**src/rtl/logic_alu_sequencer.sv**
```systemverilog
// logic_alu_sequencer: latches one logic/shift request behind a valid/ready
// handshake, executes it (shifts iteratively, one bit per clock) and holds the
// registered result with zero/err flags until the consumer acknowledges it.
module logic_alu_sequencer #(
  parameter int unsigned N  = 4,
  parameter int unsigned CW = 8
) (
  input  logic          clk,
  input  logic          rst,
  input  logic          in_valid,
  output logic          in_ready,
  input  logic [2:0]    op,
  input  logic [N-1:0]  a,
  input  logic [N-1:0]  b,
  output logic          out_valid,
  input  logic          out_ready,
  output logic [N-1:0]  result,
  output logic          zero,
  output logic          err,
  output logic          busy,
  output logic [CW-1:0] done_count
);

  localparam int unsigned    CNTW   = $clog2(N + 1);
  localparam logic [N-1:0]   N_OPND = N'(N);
  localparam logic [CNTW-1:0] N_CNT = CNTW'(N);

  localparam logic [2:0] OP_AND = 3'b000;
  localparam logic [2:0] OP_OR  = 3'b001;
  localparam logic [2:0] OP_XOR = 3'b010;
  localparam logic [2:0] OP_NOT = 3'b011;

  typedef enum logic [1:0] {S_IDLE, S_EXEC, S_SHIFT, S_DONE} state_t;

  state_t          state_q, state_d;
  logic [2:0]      op_q, op_d;
  logic [N-1:0]    b_q, b_d;
  logic [N-1:0]    acc_q, acc_d;
  logic [CNTW-1:0] cnt_q, cnt_d;
  logic [N-1:0]    result_q, result_d;
  logic            zero_q, zero_d;
  logic            err_q, err_d;
  logic [CW-1:0]   count_q, count_d;
  logic [N-1:0]    logic_res;

  // State register
  always_ff @(posedge clk or posedge rst) begin
    if (rst) state_q <= S_IDLE;
    else     state_q <= state_d;
  end

  // Next-state logic
  always_comb begin
    state_d = state_q;
    unique case (state_q)
      S_IDLE:  if (in_valid) state_d = (op[2:1] == 2'b10) ? S_SHIFT : S_EXEC;
      S_EXEC:  state_d = S_DONE;
      S_SHIFT: if (cnt_q == '0) state_d = S_DONE;
      S_DONE:  if (out_ready) state_d = S_IDLE;
      default: state_d = S_IDLE;
    endcase
  end

  // Handshake and status outputs decoded from state only
  always_comb begin
    in_ready  = (state_q == S_IDLE);
    out_valid = (state_q == S_DONE);
    busy      = (state_q != S_IDLE);
  end

  // Bitwise unit; acc_q carries operand A for both logic ops and shifts
  always_comb begin
    logic_res = '0;
    case (op_q)
      OP_AND:  logic_res = acc_q & b_q;
      OP_OR:   logic_res = acc_q | b_q;
      OP_XOR:  logic_res = acc_q ^ b_q;
      OP_NOT:  logic_res = ~acc_q;
      default: logic_res = '0;
    endcase
  end

  // Datapath next-state: request latch, execute/shift step, completion count
  always_comb begin
    op_d     = op_q;
    b_d      = b_q;
    acc_d    = acc_q;
    cnt_d    = cnt_q;
    result_d = result_q;
    zero_d   = zero_q;
    err_d    = err_q;
    count_d  = count_q;
    unique case (state_q)
      S_IDLE: begin
        if (in_valid) begin
          op_d  = op;
          b_d   = b;
          acc_d = a;
          // shift count saturates at N: anything larger clears all bits anyway
          cnt_d = (b >= N_OPND) ? N_CNT : CNTW'(b);
        end
      end
      S_EXEC: begin
        result_d = logic_res;
        zero_d   = (logic_res == '0);
        err_d    = (op_q[2:1] == 2'b11);
      end
      S_SHIFT: begin
        if (cnt_q == '0) begin
          result_d = acc_q;
          zero_d   = (acc_q == '0);
          err_d    = 1'b0;
        end else begin
          acc_d = op_q[0] ? {acc_q[N-2:0], 1'b0} : {1'b0, acc_q[N-1:1]};
          cnt_d = cnt_q - 1'b1;
        end
      end
      S_DONE: begin
        if (out_ready) count_d = count_q + 1'b1;
      end
      default: ;
    endcase
  end

  // Datapath registers
  always_ff @(posedge clk or posedge rst) begin
    if (rst) begin
      op_q     <= '0;
      b_q      <= '0;
      acc_q    <= '0;
      cnt_q    <= '0;
      result_q <= '0;
      zero_q   <= 1'b0;
      err_q    <= 1'b0;
      count_q  <= '0;
    end else begin
      op_q     <= op_d;
      b_q      <= b_d;
      acc_q    <= acc_d;
      cnt_q    <= cnt_d;
      result_q <= result_d;
      zero_q   <= zero_d;
      err_q    <= err_d;
      count_q  <= count_d;
    end
  end

  assign result     = result_q;
  assign zero       = zero_q;
  assign err        = err_q;
  assign done_count = count_q;

endmodule
```
**config.mk**
```make
export PLATFORM = asap7
export DESIGN_NAME = logic_alu_sequencer
export DESIGN_NICKNAME = d
export VERILOG_FILES = /design/src/rtl/logic_alu_sequencer.sv
export SDC_FILE = /design/constraint.sdc
export NUM_CORES = 1
export LEC_CHECK = 0
export ABC_AREA = 1
export BUFFER_PORTS_ARGS = -buffer_cell BUFx2_ASAP7_75t_R
export CAP_MARGIN = 20
export CORE_MARGIN = 1
export CORE_UTILIZATION = 30
export CORNER = TC
export CTS_CLUSTER_SIZE = 20
export DETAILED_ROUTE_END_ITERATION = 12
export PLACE_DENSITY = 0.57
export SETUP_SLACK_MARGIN = 50.0
export SYNTH_ARGS = -nofsm -noshare
export SYNTH_HDL_FRONTEND = slang
export SYNTH_SLANG_ARGS = --single-unit
```
**constraint.sdc**
```tcl
# times in ps, capacitances in fF
create_clock -name clk -period 250 [get_ports clk]
set_clock_uncertainty 20 [all_clocks]
set_input_delay 0 -clock clk [delete_from_list [all_inputs] [get_ports clk]]
set_output_delay 0 -clock clk [all_outputs]
set_load 5 [all_outputs]
```
* Word-level counts from Yosys, hierarchy flattened
Cells that the tools add are included.
Widths: inputs -> output; s select.
** Word-level totals
- Flip-flop bits (word level) :: 30
- Bits in latches :: 0
- RAM bits :: 0
- ROM bits :: 0
- Input port bits :: 15
- Output and inout port bits :: 17
- Word-level logic and storage cells :: 61
- Memories kept :: 0
** Operators by class
- Add/subtract/negate cells :: 2
- $mul :: 0
- Divide/modulo/power cells :: 0
- $lt $le $gt $ge :: 1
- Eq/ne operators :: 12
- Shifts and indexed selects :: 0
- Mux-type cells :: 20
- Bitwise logic cells :: 4
- Reduce and logical (&&, ||, !) cells :: 13
** Operator list (count)
- $mux 4 :: 4
- $pmux 4 s2 :: 2
- $pmux 4 s4 :: 1
- $mux 3 :: 3
- $add 8x1->8 const B :: 1
- $eq 2x2->1 const B :: 4
- $logic_not 4->1 :: 2
- $mux 2 :: 4
- $pmux 2 s4 :: 1
- $eq 3x2->1 const B :: 2
- $logic_not 3->1 :: 2
- $ne 2x2->1 const B :: 3
- $pmux 3 s2 :: 1
- $reduce_and 2->1 :: 3
- $reduce_and 3->1 :: 2
- $reduce_bool 2->1 :: 3
- $and 4x4->4 :: 1
- $ge 4x3->1 const B :: 1
- $not 4->4 :: 1
- $or 4x4->4 :: 1
- $pmux 1 s2 :: 2
- $xor 4x4->4 :: 1
- $eq 3x1->1 const B :: 1
- $sub 3x1->3 const B :: 1
- other kinds (4) :: 5

* Longest topological paths before layout
Gate-level depths: netlist (run 1).
- Word-level depth :: 4
- Depth in mapped cells :: 8
- Depth with buffers taken out :: 8

* Worst setup path after synthesis (run 1)
OpenSTA, ideal clock, no wires.
- Path kind :: register to register
- Start :: register state_q[0]
- End :: register count_q[7] (netlist: done_count[7])
- Library setup time :: 26.7 ps
- Arrival :: 230.8 ps
- Data required time :: 203.3 ps
- Path slack :: -27.5 ps
- Stages on the path, launching flop included :: 7
- Path buffers :: 0
- Clock period less this slack :: 277.5 ps
- Cells stage by stage :: DFFASRHQNx1 -> NOR2x2 -> AND2x4 -> AND4x2 -> NAND2x2 -> NOR2x2 -> XOR2x1
** On the way
- Cells in the longest elaborated chain, start to end :: 2
** Ends and longest elaborated chain
- start, declared :: line 35 : state_t state_q, state_d;
- start signal, assigned :: line 49 : else state_q <= state_d;
- $eq 2x2->1
- named net out_valid :: line 15 : output logic out_valid,
- $reduce_and 2->1 (no source line)
- end signal, assigned :: line 144 : count_q <= count_d;
- end, declared :: line 43 : logic [CW-1:0] count_q, count_d;
The timed path passes the listed nets, and every way through them passes these cells.
A chain may end at the register's enable or synchronous reset.

* Final worst setup path (run 1)
- Start :: register state_q[0]
- End :: register count_q[7] (netlist: done_count[7])
** On the way
- Cells in the longest elaborated chain, start to end :: 2
** Ends and longest elaborated chain
- $eq 2x2->1 :: line 93 : unique case (state_q)
- $reduce_and 2->1 (no source line)
No other way between the ends.

==> flow_summary.yaml, run 1 <==
outcome:
  status: "finished, violations left"
  violations: "negative setup slack"
power:
  p_leak_nw: 33.63
  p_total_mw: 1.266
  powerDensity_mw_per_mm2: 29790
  vdd_ir_drop_max_mv: 7.007
routing:
  wl_m2_um: 246
  viasPerCell: 5.462
  wl_m4_um: 50
  drtAntennaViolNets: 0
  drc: 0
  wl_per_cell_um: 1.448
  wl_um: 617
  drtIter0Drc: 64
  dr.pass1.iters: 3
  wl_m3_um: 309
  vias: 2327
die:
  ios: 32
  core_area_um2: 90.83
  die_y_um: 11.68
  die_width_um: 11.68
  die-area_um2: 136.5
  row_count: 35
  start_util: 0.3096
grt:
  grt_start_max_net_pins: 31
  grt.m3_usage: 0.1145
  grt_use_total: 0.05688
  grt_overflow: 0
  grt_use_m4: 0.02453
  grt_pass1_vias: 2172
  grt_pass1_wl_um: 994
  busiest_layer: "M2"
  grt.m2_usage: 0.1251
setup_path:
  path_buf_inv: 1
  rrSetupSlack_ps: -15
  critPathKind: "flop to flop"
  crit_family: "simple AND/OR/NAND/NOR gates"
  r2r.worst_path.cells: 7
  start_kind: "flop"
  crit_fanout: 3
  cp.depth: 7
  critPathArrivalTime_ps: 282
  slowest_stage: "DFFASRHQNx1"
  slowest_delay_ps: 80
  path_cells: "BUFx6f > NOR2x2 > AND2x4 > AND4x2 > NAND2x2 > NOR2x2 > XOR2x1"
  worst_setup_path_end_kind: "flop"
  startpoint: "state_q[0]"
  r2r-end: "done_count[7]"
  cpMostUsedCell: "NOR2x2"
  critical_path.endpoint: "done_count[7]"
  r2r_start: "state_q[0]"
  crit_required_ps: 266
synth:
  yosysTopAreaCellShare: 0.4044
  synth-seq-cells: 30
  synthCells: 208
  yosysSeqAreaShare: 0.4044
  ys_types: 31
  synth_area_leaders: "DFFASRHQNx1 (40%), NOR2x1 (6.8%), NAND2x1 (6.2%), AO21x1 (5.9%), INVx1 (4.8%)"
  synth_area_um2: 28.13
  ys_warn_count: 1
  yosysTopAreaCell: "DFFASRHQNx1"
  postSynthAreaPerCell_um2: 0.1352
timing:
  finalHoldViolCount: 0
  maxSlewHeadroom: 0.7064
  setup_violations: 17
  hold_slack_ps: 2.030
  layout_min_cycle_time_ps: 265.3
  finalCritPeriodShare: 1.061
  setup_ws_ps: -15.26
  grt_setup_unrepaired: "true"
  worst_pin_slew_ps: 93.95
  drv_slew: 0
  max_freq_mhz: 3770
finish:
  final_common_cell: "BUFx2"
  drive_gt1_frac: 0.4972
  layout.cells.non_filler: 426
  num-fill-cells: 493
  syn_to_final_growth_pct: 51.11
  antenna_cells: 0
  layout_common_cells: "BUFx2 (74), BUFx3 (31), DFFASRHQNx1 (30), TIEHIx1 (30), INVx1 (26)"
  nNetsFinal: 370
  finalCoreUtilization: 0.4679
clocking:
  clk_pin_slew_ps: 31
  clock-sinks: 30
  cts_root_buf: "BUFx2"
  cts_tree: "built"
  cts_htree_levels: 2
  clock_latency_ps: 53
  cts_buffers: 5
  clockBufferDepth: 2
min_path:
  hold_start: "b[2]"
  hp-class: "input port to flop"
flow_run:
  drv_cap: 0
placed_design:
  port-buffer-count: 31
  dp_hpwl_um: 437
  dp_cells: 363
  gp_congestion: 0.5478
[stage by stage]
stage / setup WS (ps) / setup TNS [ps] / cell area (um^2)
3_5_place_dp: -14.15 / -46.12 / 36.41
6_report: -15.26 / -92.54 / 42.50
3_3_place_gp: -11.58 / -26.70 / 36.41
2_1_floorplan: -24.57 / -132.5 / 29.87
4_1_cts: -15.91 / -105.0 / 41.84
5_1_grt: -21.46 / -244.2 / 42.50
[per-layer routing]
metal	part of all wire	up-vias
M7	0	-
M6	0	0
M5	0.016	0
M4	0.081	16
M3	0.50	96
M2	0.40	1286
M1	-	929
[state kept, by name, indices dropped and copies added, names as in the netlist]
| name | flops |
|---|---|
| b_q | 4 |
| result | 4 |
| op_q | 3 |
| err | 1 |
| cnt_q | 3 |
| done_count | 8 |
| state_q | 2 |
| zero | 1 |
| acc_q | 4 |
[worst reg2reg max path, stage delays in order, from the launching register on]
cell	delay (ps)
DFFASRHQNx1	80
BUFx6f	29
NOR2x2	11
AND2x4	21
AND4x2	40
NAND2x2	16
NOR2x2	13
XOR2x1	20
[cell type report]
class / instances / area (um^2) / share of cell area
clock buffers: 7 / 0.7436 / 0.01750
well taps: 70 / 2.041 / 0.04803
repair buffers: 117 / 10.22 / 0.2405
inverters: 36 / 1.808 / 0.04254
multi-input cells: 135 / 14.92 / 0.3509
flip-flops and latches: 30 / 11.37 / 0.2676
clock inverters: 1 / 0.08748 / 0.002058
tie cells: 30 / 1.312 / 0.03087
[cells by family (layout without fill, tap and decap cells)]
group	Yosys count	in the layout	share of synthesized area
other	1	30	0.001555
buffers and inverters	42	161	0.07880
AOI/OAI and AO/OA	51	51	0.1970
xor gates and xnor gates	8	8	0.04614
DFF	30	30	0.4044
and+or+nand+nor	76	76	0.2722
[cells in the mapped netlist]
| cell type | instances |
|---|---|
| XOR2x1 | 1 |
| AND5x1 | 1 |
| DFFASRHQNx1 | 30 |
| NOR2x2 | 2 |
| OAI22x1 | 3 |
| AO21x2 | 1 |
| AND4x2 | 1 |
| OAI21x1 | 3 |
| NOR3x1 | 2 |
| AOI21x1 | 3 |
| BUFx4f | 1 |
| INVx1 | 31 |
| OA21x2 | 12 |
| NAND2x2 | 4 |
| OR3x1 | 3 |
| AND2x4 | 4 |
| NAND2x1 | 20 |
| AOI22x1 | 8 |
| INVx2 | 4 |
| AO22x1 | 1 |
| AO32x1 | 1 |
| TIEHIx1 | 1 |
| AND2x2 | 5 |
| BUFx6f | 1 |
| AND3x1 | 9 |
| NOR2x1 | 22 |
| BUFx2 | 4 |
| AO21x1 | 19 |
| XOR2x2 | 7 |
| NAND3x1 | 3 |
| INVx3 | 1 |
[worst min-delay path by stage]
stage	to	slack, ps	cells past startpoint
floorplan	cnt_q[1]	-14	2
global placement	cnt_q[1]	8	3
detailed placement	cnt_q[1]	9	3
CTS	b_q[2]	1	5
global route	b_q[3]	0.4	5
finish	b_q[2]	2	5
[timing repair]
action                                  4_1_cts  5_1_grt
cloned                                        1        0
gates resized for setup                      26       10
endpoints found under the setup margin       34       38
pin swaps                                     7        5
setup buffers                                 6        4
endpoints found under the hold margin        51        0
hold buffers                                 44        0
[power breakdown]
part           switching (mW)  leakage, nW  total (mW)  internal (mW)
sequential             0.0620         5.25       0.291          0.229
clock                  0.0535        0.989       0.106         0.0522
combinational           0.436         27.4       0.870          0.433
total                   0.552         33.6        1.27          0.715
(Power assumes the default switching activity.)
==> inputs of run 2 (changes only) <==
Settings changed: CORE_UTILIZATION 30 to 50, PLACE_DENSITY 0.57 to 0.81.
==> run 2 against run 1 <==
The run still ends with negative setup slack unresolved. Final area decreased by 0.48%. Sequential power shrank 2%. Die area shrank 34%. Critical path depth up 1. Sequential cell count unchanged. First-iteration DRC count is 70% lower. Clock power hardly changed. Sequential share of layout area rose by 0.13 points. Maximum frequency up 1.4%. Total power increased by 1.4%. Via count up 1.6%.
==> flow_summary.yaml, run 2 (synthesis gave the netlist of run 1 again) <==
grt:
  grt_start_max_net_pins: 31
  grt_overflow: 0
  grt_use_total: 0.08904
  grt_pass1_vias: 2303
  grt_pass1_wl_mm: 1.007
finish:
  nNetsFinal: 368
  largest_reg_flops: 8
  drive_gt1_frac: 0.5085
  syn_to_final_growth_pct: 50.39
  final_common_cell: "BUFx2"
  finalCoreUtilization: 0.7786
  layout.cells.non_filler: 408
  antenna_cells: 0
  layout_common_cells: "BUFx2 (77), DFFASRHQNx1 (30), TIEHIx1 (30)"
timing:
  drv_slew: 0
  setup_ws_ps: -11.49
  max_freq_mhz: 3824
  worst_pin_slew_ps: 90.82
  setup_violations: 16
  layout_min_cycle_time_ps: 261.5
  maxSlewHeadroom: 0.7162
  finalHoldViolCount: 0
  hold_slack_ps: 3.230
  grt_setup_unrepaired: "true"
  finalCritPeriodShare: 1.046
routing:
  dr.pass1.iters: 4
  drc: 0
  wl_um: 615
  vias: 2364
  drtIter0Drc: 19
  wl_m2_um: 209
  wl_m3_um: 335
  wl_m4_um: 58
  wl_per_cell_um: 1.507
  viasPerCell: 5.794
  drtAntennaViolNets: 0
setup_path:
  r2r.worst_path.cells: 8
  critPathArrivalTime_ps: 276
  crit_fanout: 4
  crit_required_ps: 264
  start_kind: "flop"
  worst_setup_path_end_kind: "flop"
  critPathKind: "flop to flop"
placed_design:
  dp_slack_ps: -15.86
  port-buffer-count: 31
  gp_congestion: 0.5469
  dp_cells: 344
  dp_hpwl_um: 419.4
power:
  p_leak_nw: 33.73
  powerDensity_mw_per_mm2: 30350
  seqPwrFrac: 0.223
  combPwrFrac: 0.696
  p_int_mw: 0.7214
  vdd_ir_drop_max_mv: 6.497
  p_sw_mw: 0.5623
  netSwitchingFraction: 0.4380
  p_clk_frac: 0.081
flow_run:
  drv_cap: 0
clocking:
  cts_htree_levels: 2
  cts_root_buf: "BUFx2"
  clock_latency_ps: 51
  clockBufferDepth: 2
  cts_tree: "built"
  clk_pin_slew_ps: 30
  clock-sinks: 30
  cts_buffers: 5
outcome:
  status: "finished, violations left"
  violations: "negative setup slack"
die:
  die_y_um: 9.499
  die-area_um2: 90.23
  row_count: 27
  core_area_um2: 54.33
  start_util: 0.5177
  ios: 32
  die_width_um: 9.499
min_path:
  hold-path-cell-count: 5
  hp-class: "input port to flop"
## run 2: final timing paths
path	startpoint	end	slack (ps)
setup / recovery	state_q[0]	acc_q[1]	-11
hold / removal	b[3]	b_q[3]	3
setup reg to reg	state_q[0]	acc_q[1]	-11
hold reg to reg	cnt_q[1]	cnt_q[1]	36
max in group asynchronous	rst	result[1]	171
min in group asynchronous	rst	cnt_q[1]	7
## run 2: layout make-up
type                    count  area [um^2]
clock buffers               8       0.8165
fillers                   262        12.03
inverters                  36        1.823
multi-input cells         135        15.27
flip-flops and latches     30        11.37
well taps                  54        1.575
tie cells                  30        1.312
repair buffers            115        10.13
## run 2: metrics by stage
stage                     power [mW]  setup TNS, ps  instance area, um^2
after global routing           1.326         -184.2                42.30
after detailed placement       1.067         -38.01                35.79
after CTS                      1.241         -54.61                41.26
after floorplan               0.8877         -132.5                29.87
after global placement         1.056         -13.87                35.79
final                          1.284         -85.86                42.30
## run 2: critical path, stage by stage, from the launching register on
cell and delay (ps):
DFFASRHQNx1 68, BUFx3 26, NAND2x2 14, BUFx3 22, BUFx6f 17, AO21x1 21
AO21x1 25, OAI21x1 9, AO21x1 21
## run 2: power by group through the flow
| stage | clock (mW) | combinational [mW] | sequential [mW] |
|---|---|---|---|
| after floorplan | 0 | 0.596 | 0.292 |
| after global placement | 0 | 0.769 | 0.287 |
| after detailed placement | 0 | 0.778 | 0.289 |
| after CTS | 0.103 | 0.855 | 0.283 |
| after global routing | 0.109 | 0.927 | 0.290 |
| final | 0.104 | 0.893 | 0.286 |
## run 2: what timing repair did
| item | in CTS | in global routing |
|---|---|---|
| cloned | 1 | 0 |
| hold buffers | 42 | 2 |
| setup buffers | 7 | 4 |
| pin swaps | 9 | 8 |
| setup endpoints to repair | 34 | 36 |
| endpoints found under the hold margin | 50 | 2 |
| resized for setup | 29 | 11 |
## run 2: routing by layer
| layer | vias to the layer above | track usage | part of all wire |
|---|---|---|---|
| M2 | 1285 | 0.1740 | 0.34 |
| M3 | 136 | 0.1979 | 0.54 |
| M5 | 0 | 0.02591 | 0.018 |
| M6 | 0 | 0 | 0 |
| M1 | 926 | - | - |
| M7 | - | 0 | 0 |
| M4 | 17 | 0.03215 | 0.094 |
==> inputs of run 3 (changes only) <==
Settings changed: PLACE_DENSITY 0.81 to unset, PLACE_DENSITY_LB_ADDON set to 0.15.
==> run 3 against run 2 <==
The flow finishes with violations (negative hold slack, negative setup slack). Maximum frequency barely moved. Sequential share of layout area grew 0.16 points. Sequential power hardly changed. Routed wire length down 0.16%. Core utilization fell by 0.46 points. Largest power group unchanged.
==> flow_summary.yaml, run 3 (synthesis gave the netlist of run 1 again) <==
grt:
  grt_pass1_vias: 2295
  grt_overflow: 0
  grt_use_total: 0.08972
  grt_pass1_wl_mm: 1.018
  grt_start_max_net_pins: 31
min_path:
  hold_start: "in_valid"
  hold-path-cell-count: 5
  hp-class: "input port to flop"
  hold_path_end: "op_q[0]"
setup_path:
  r2r-end: "zero"
  start_kind: "flop"
  slowest_stage: "DFFASRHQNx1"
  crit_family: "simple AND/OR/NAND/NOR gates"
  cpMostUsedCell: "NAND2x1"
  rrSetupSlack_ps: -11
  path_cells: "INVx2 > NAND2x2 > NOR2x2 > AOI22x1 > NAND2x1 > NOR2x1 > NAND2x1 > AOI21x1"
  worst_setup_path_end_kind: "flop"
  startpoint: "op_q[0]"
  slowest_delay_ps: 83
  critPathArrivalTime_ps: 274
  crit_required_ps: 263
  r2r_start: "op_q[0]"
  path_buf_inv: 1
  r2r.worst_path.cells: 8
  crit_fanout: 4
  critPathKind: "flop to flop"
die:
  core_area_um2: 54.33
  die_width_um: 9.499
  start_util: 0.5177
  die-area_um2: 90.23
  row_count: 27
  die_y_um: 9.499
  ios: 32
placed_design:
  dp_hpwl_um: 418.5
  gp_congestion: 0.5570
  port-buffer-count: 31
  dp_slack_ps: -15.70
timing:
  hold_slack_ps: -0.4166
  setup_tns_ps: -52.48
  finalHoldViolCount: 1
  maxSlewHeadroom: 0.7110
  layout_min_cycle_time_ps: 261.3
  max_freq_mhz: 3828
  drv_slew: 0
  setup_violations: 12
  worst_pin_slew_ps: 92.50
  grt_setup_unrepaired: "true"
  setup_ws_ps: -11.26
  finalCritPeriodShare: 1.045
clocking:
  clk_pin_slew_ps: 34
  cts_buffers: 5
  cts_tree: "built"
  clock_latency_ps: 52
  clockBufferDepth: 2
  cts_root_buf: "BUFx2"
  clock-sinks: 30
  cts_htree_levels: 2
finish:
  final_common_cell: "BUFx2"
  drive_gt1_frac: 0.4986
  multiInputGateArea_um2: 15.15
  layout_common_cells: "BUFx2 (72), BUFx3 (33), DFFASRHQNx1 (30), TIEHIx1 (30), INVx1 (27)"
  antenna_cells: 0
  largest_reg_flops: 8
  syn_to_final_growth_pct: 49.51
  num-fill-cells: 252
  nNetsFinal: 368
  seq_area_um2: 11.37
power:
  vdd_ir_drop_max_mv: 7.240
  p_leak_nw: 34.02
  powerDensity_mw_per_mm2: 29950
routing:
  drtIter0Drc: 29
  wl_per_cell_um: 1.509
  viasPerCell: 5.600
  drtAntennaViolNets: 0
  drc: 0
  vias: 2279
  dr.pass1.iters: 4
  wl_um: 614
outcome:
  violations: "negative hold slack, negative setup slack"
  status: "finished, violations left"
flow_run:
  drv_cap: 0
==> run 3: metrics by stage <==
| stage | util | cells | power, mW | hold slack, ps | area [um^2] |
|---|---|---|---|---|---|
| after CTS | 0.7670 | 406 | 1.242 | 0.2841 | 41.67 |
| after global placement | 0.6551 | 343 | 1.052 | 7.585 | 35.59 |
| final | 0.7740 | 407 | 1.259 | -0.4166 | 42.05 |
| after global routing | 0.7740 | 407 | 1.303 | 0.4708 | 42.05 |
| after detailed placement | 0.6551 | 343 | 1.058 | 7.799 | 35.59 |
| after floorplan | - | 237 | 0.8877 | -14.35 | 29.87 |
==> run 3: area by class of cell <==
| cell class | count | share of cell area |
|---|---|---|
| sequential | 30 | 0.2705 |
| timing repair buffer | 115 | 0.2396 |
| clock buffer | 7 | 0.01838 |
| tap | 54 | 0.03745 |
| inverter | 36 | 0.04265 |
| multi-input combinational | 135 | 0.3603 |
| tie | 30 | 0.03121 |
==> run 3: report_power, final <==
part	internal (mW)	total [mW]	switching, mW
Combinational	0.425	0.870	0.444
Sequential	0.229	0.285	0.0560
Clock	0.0538	0.105	0.0509
Total	0.708	1.26	0.551
==> run 3: timing repair <==
action	4_1_cts	5_1_grt
endpoints found under the hold margin	47	0
resized for setup	24	6
hold buffers	40	0
setup buffers	15	1
endpoints found under the setup margin	35	35
gates cloned	1	0
pin swaps	22	10
==> run 3: how the worst max path moves through the flow <==
stage | end | slack (ps) | cells after the start
after floorplan | done_count[7] | -25 | 6
after global placement | done_count[7] | -13 | 7
after detailed placement | done_count[7] | -16 | 7
after CTS | done_count[7] | -9 | 7
after global routing | zero | -17 | 8
final | zero | -11 | 8
==> run 3: per-layer routing <==
metal	wire [um]	GRT usage	vias to the layer above
M7	0	0	-
M5	21	0.03023	0
M2	206	0.1878	1205
M3	324	0.1880	130
M1	-	-	923
M4	62	0.02986	21
M6	0	0	0
==> run 3: worst min-delay path, stage by stage <==
cell and delay, ps:
BUFx2 15, BUFx2 17, BUFx2 23, AND3x1 19
AO21x1 17
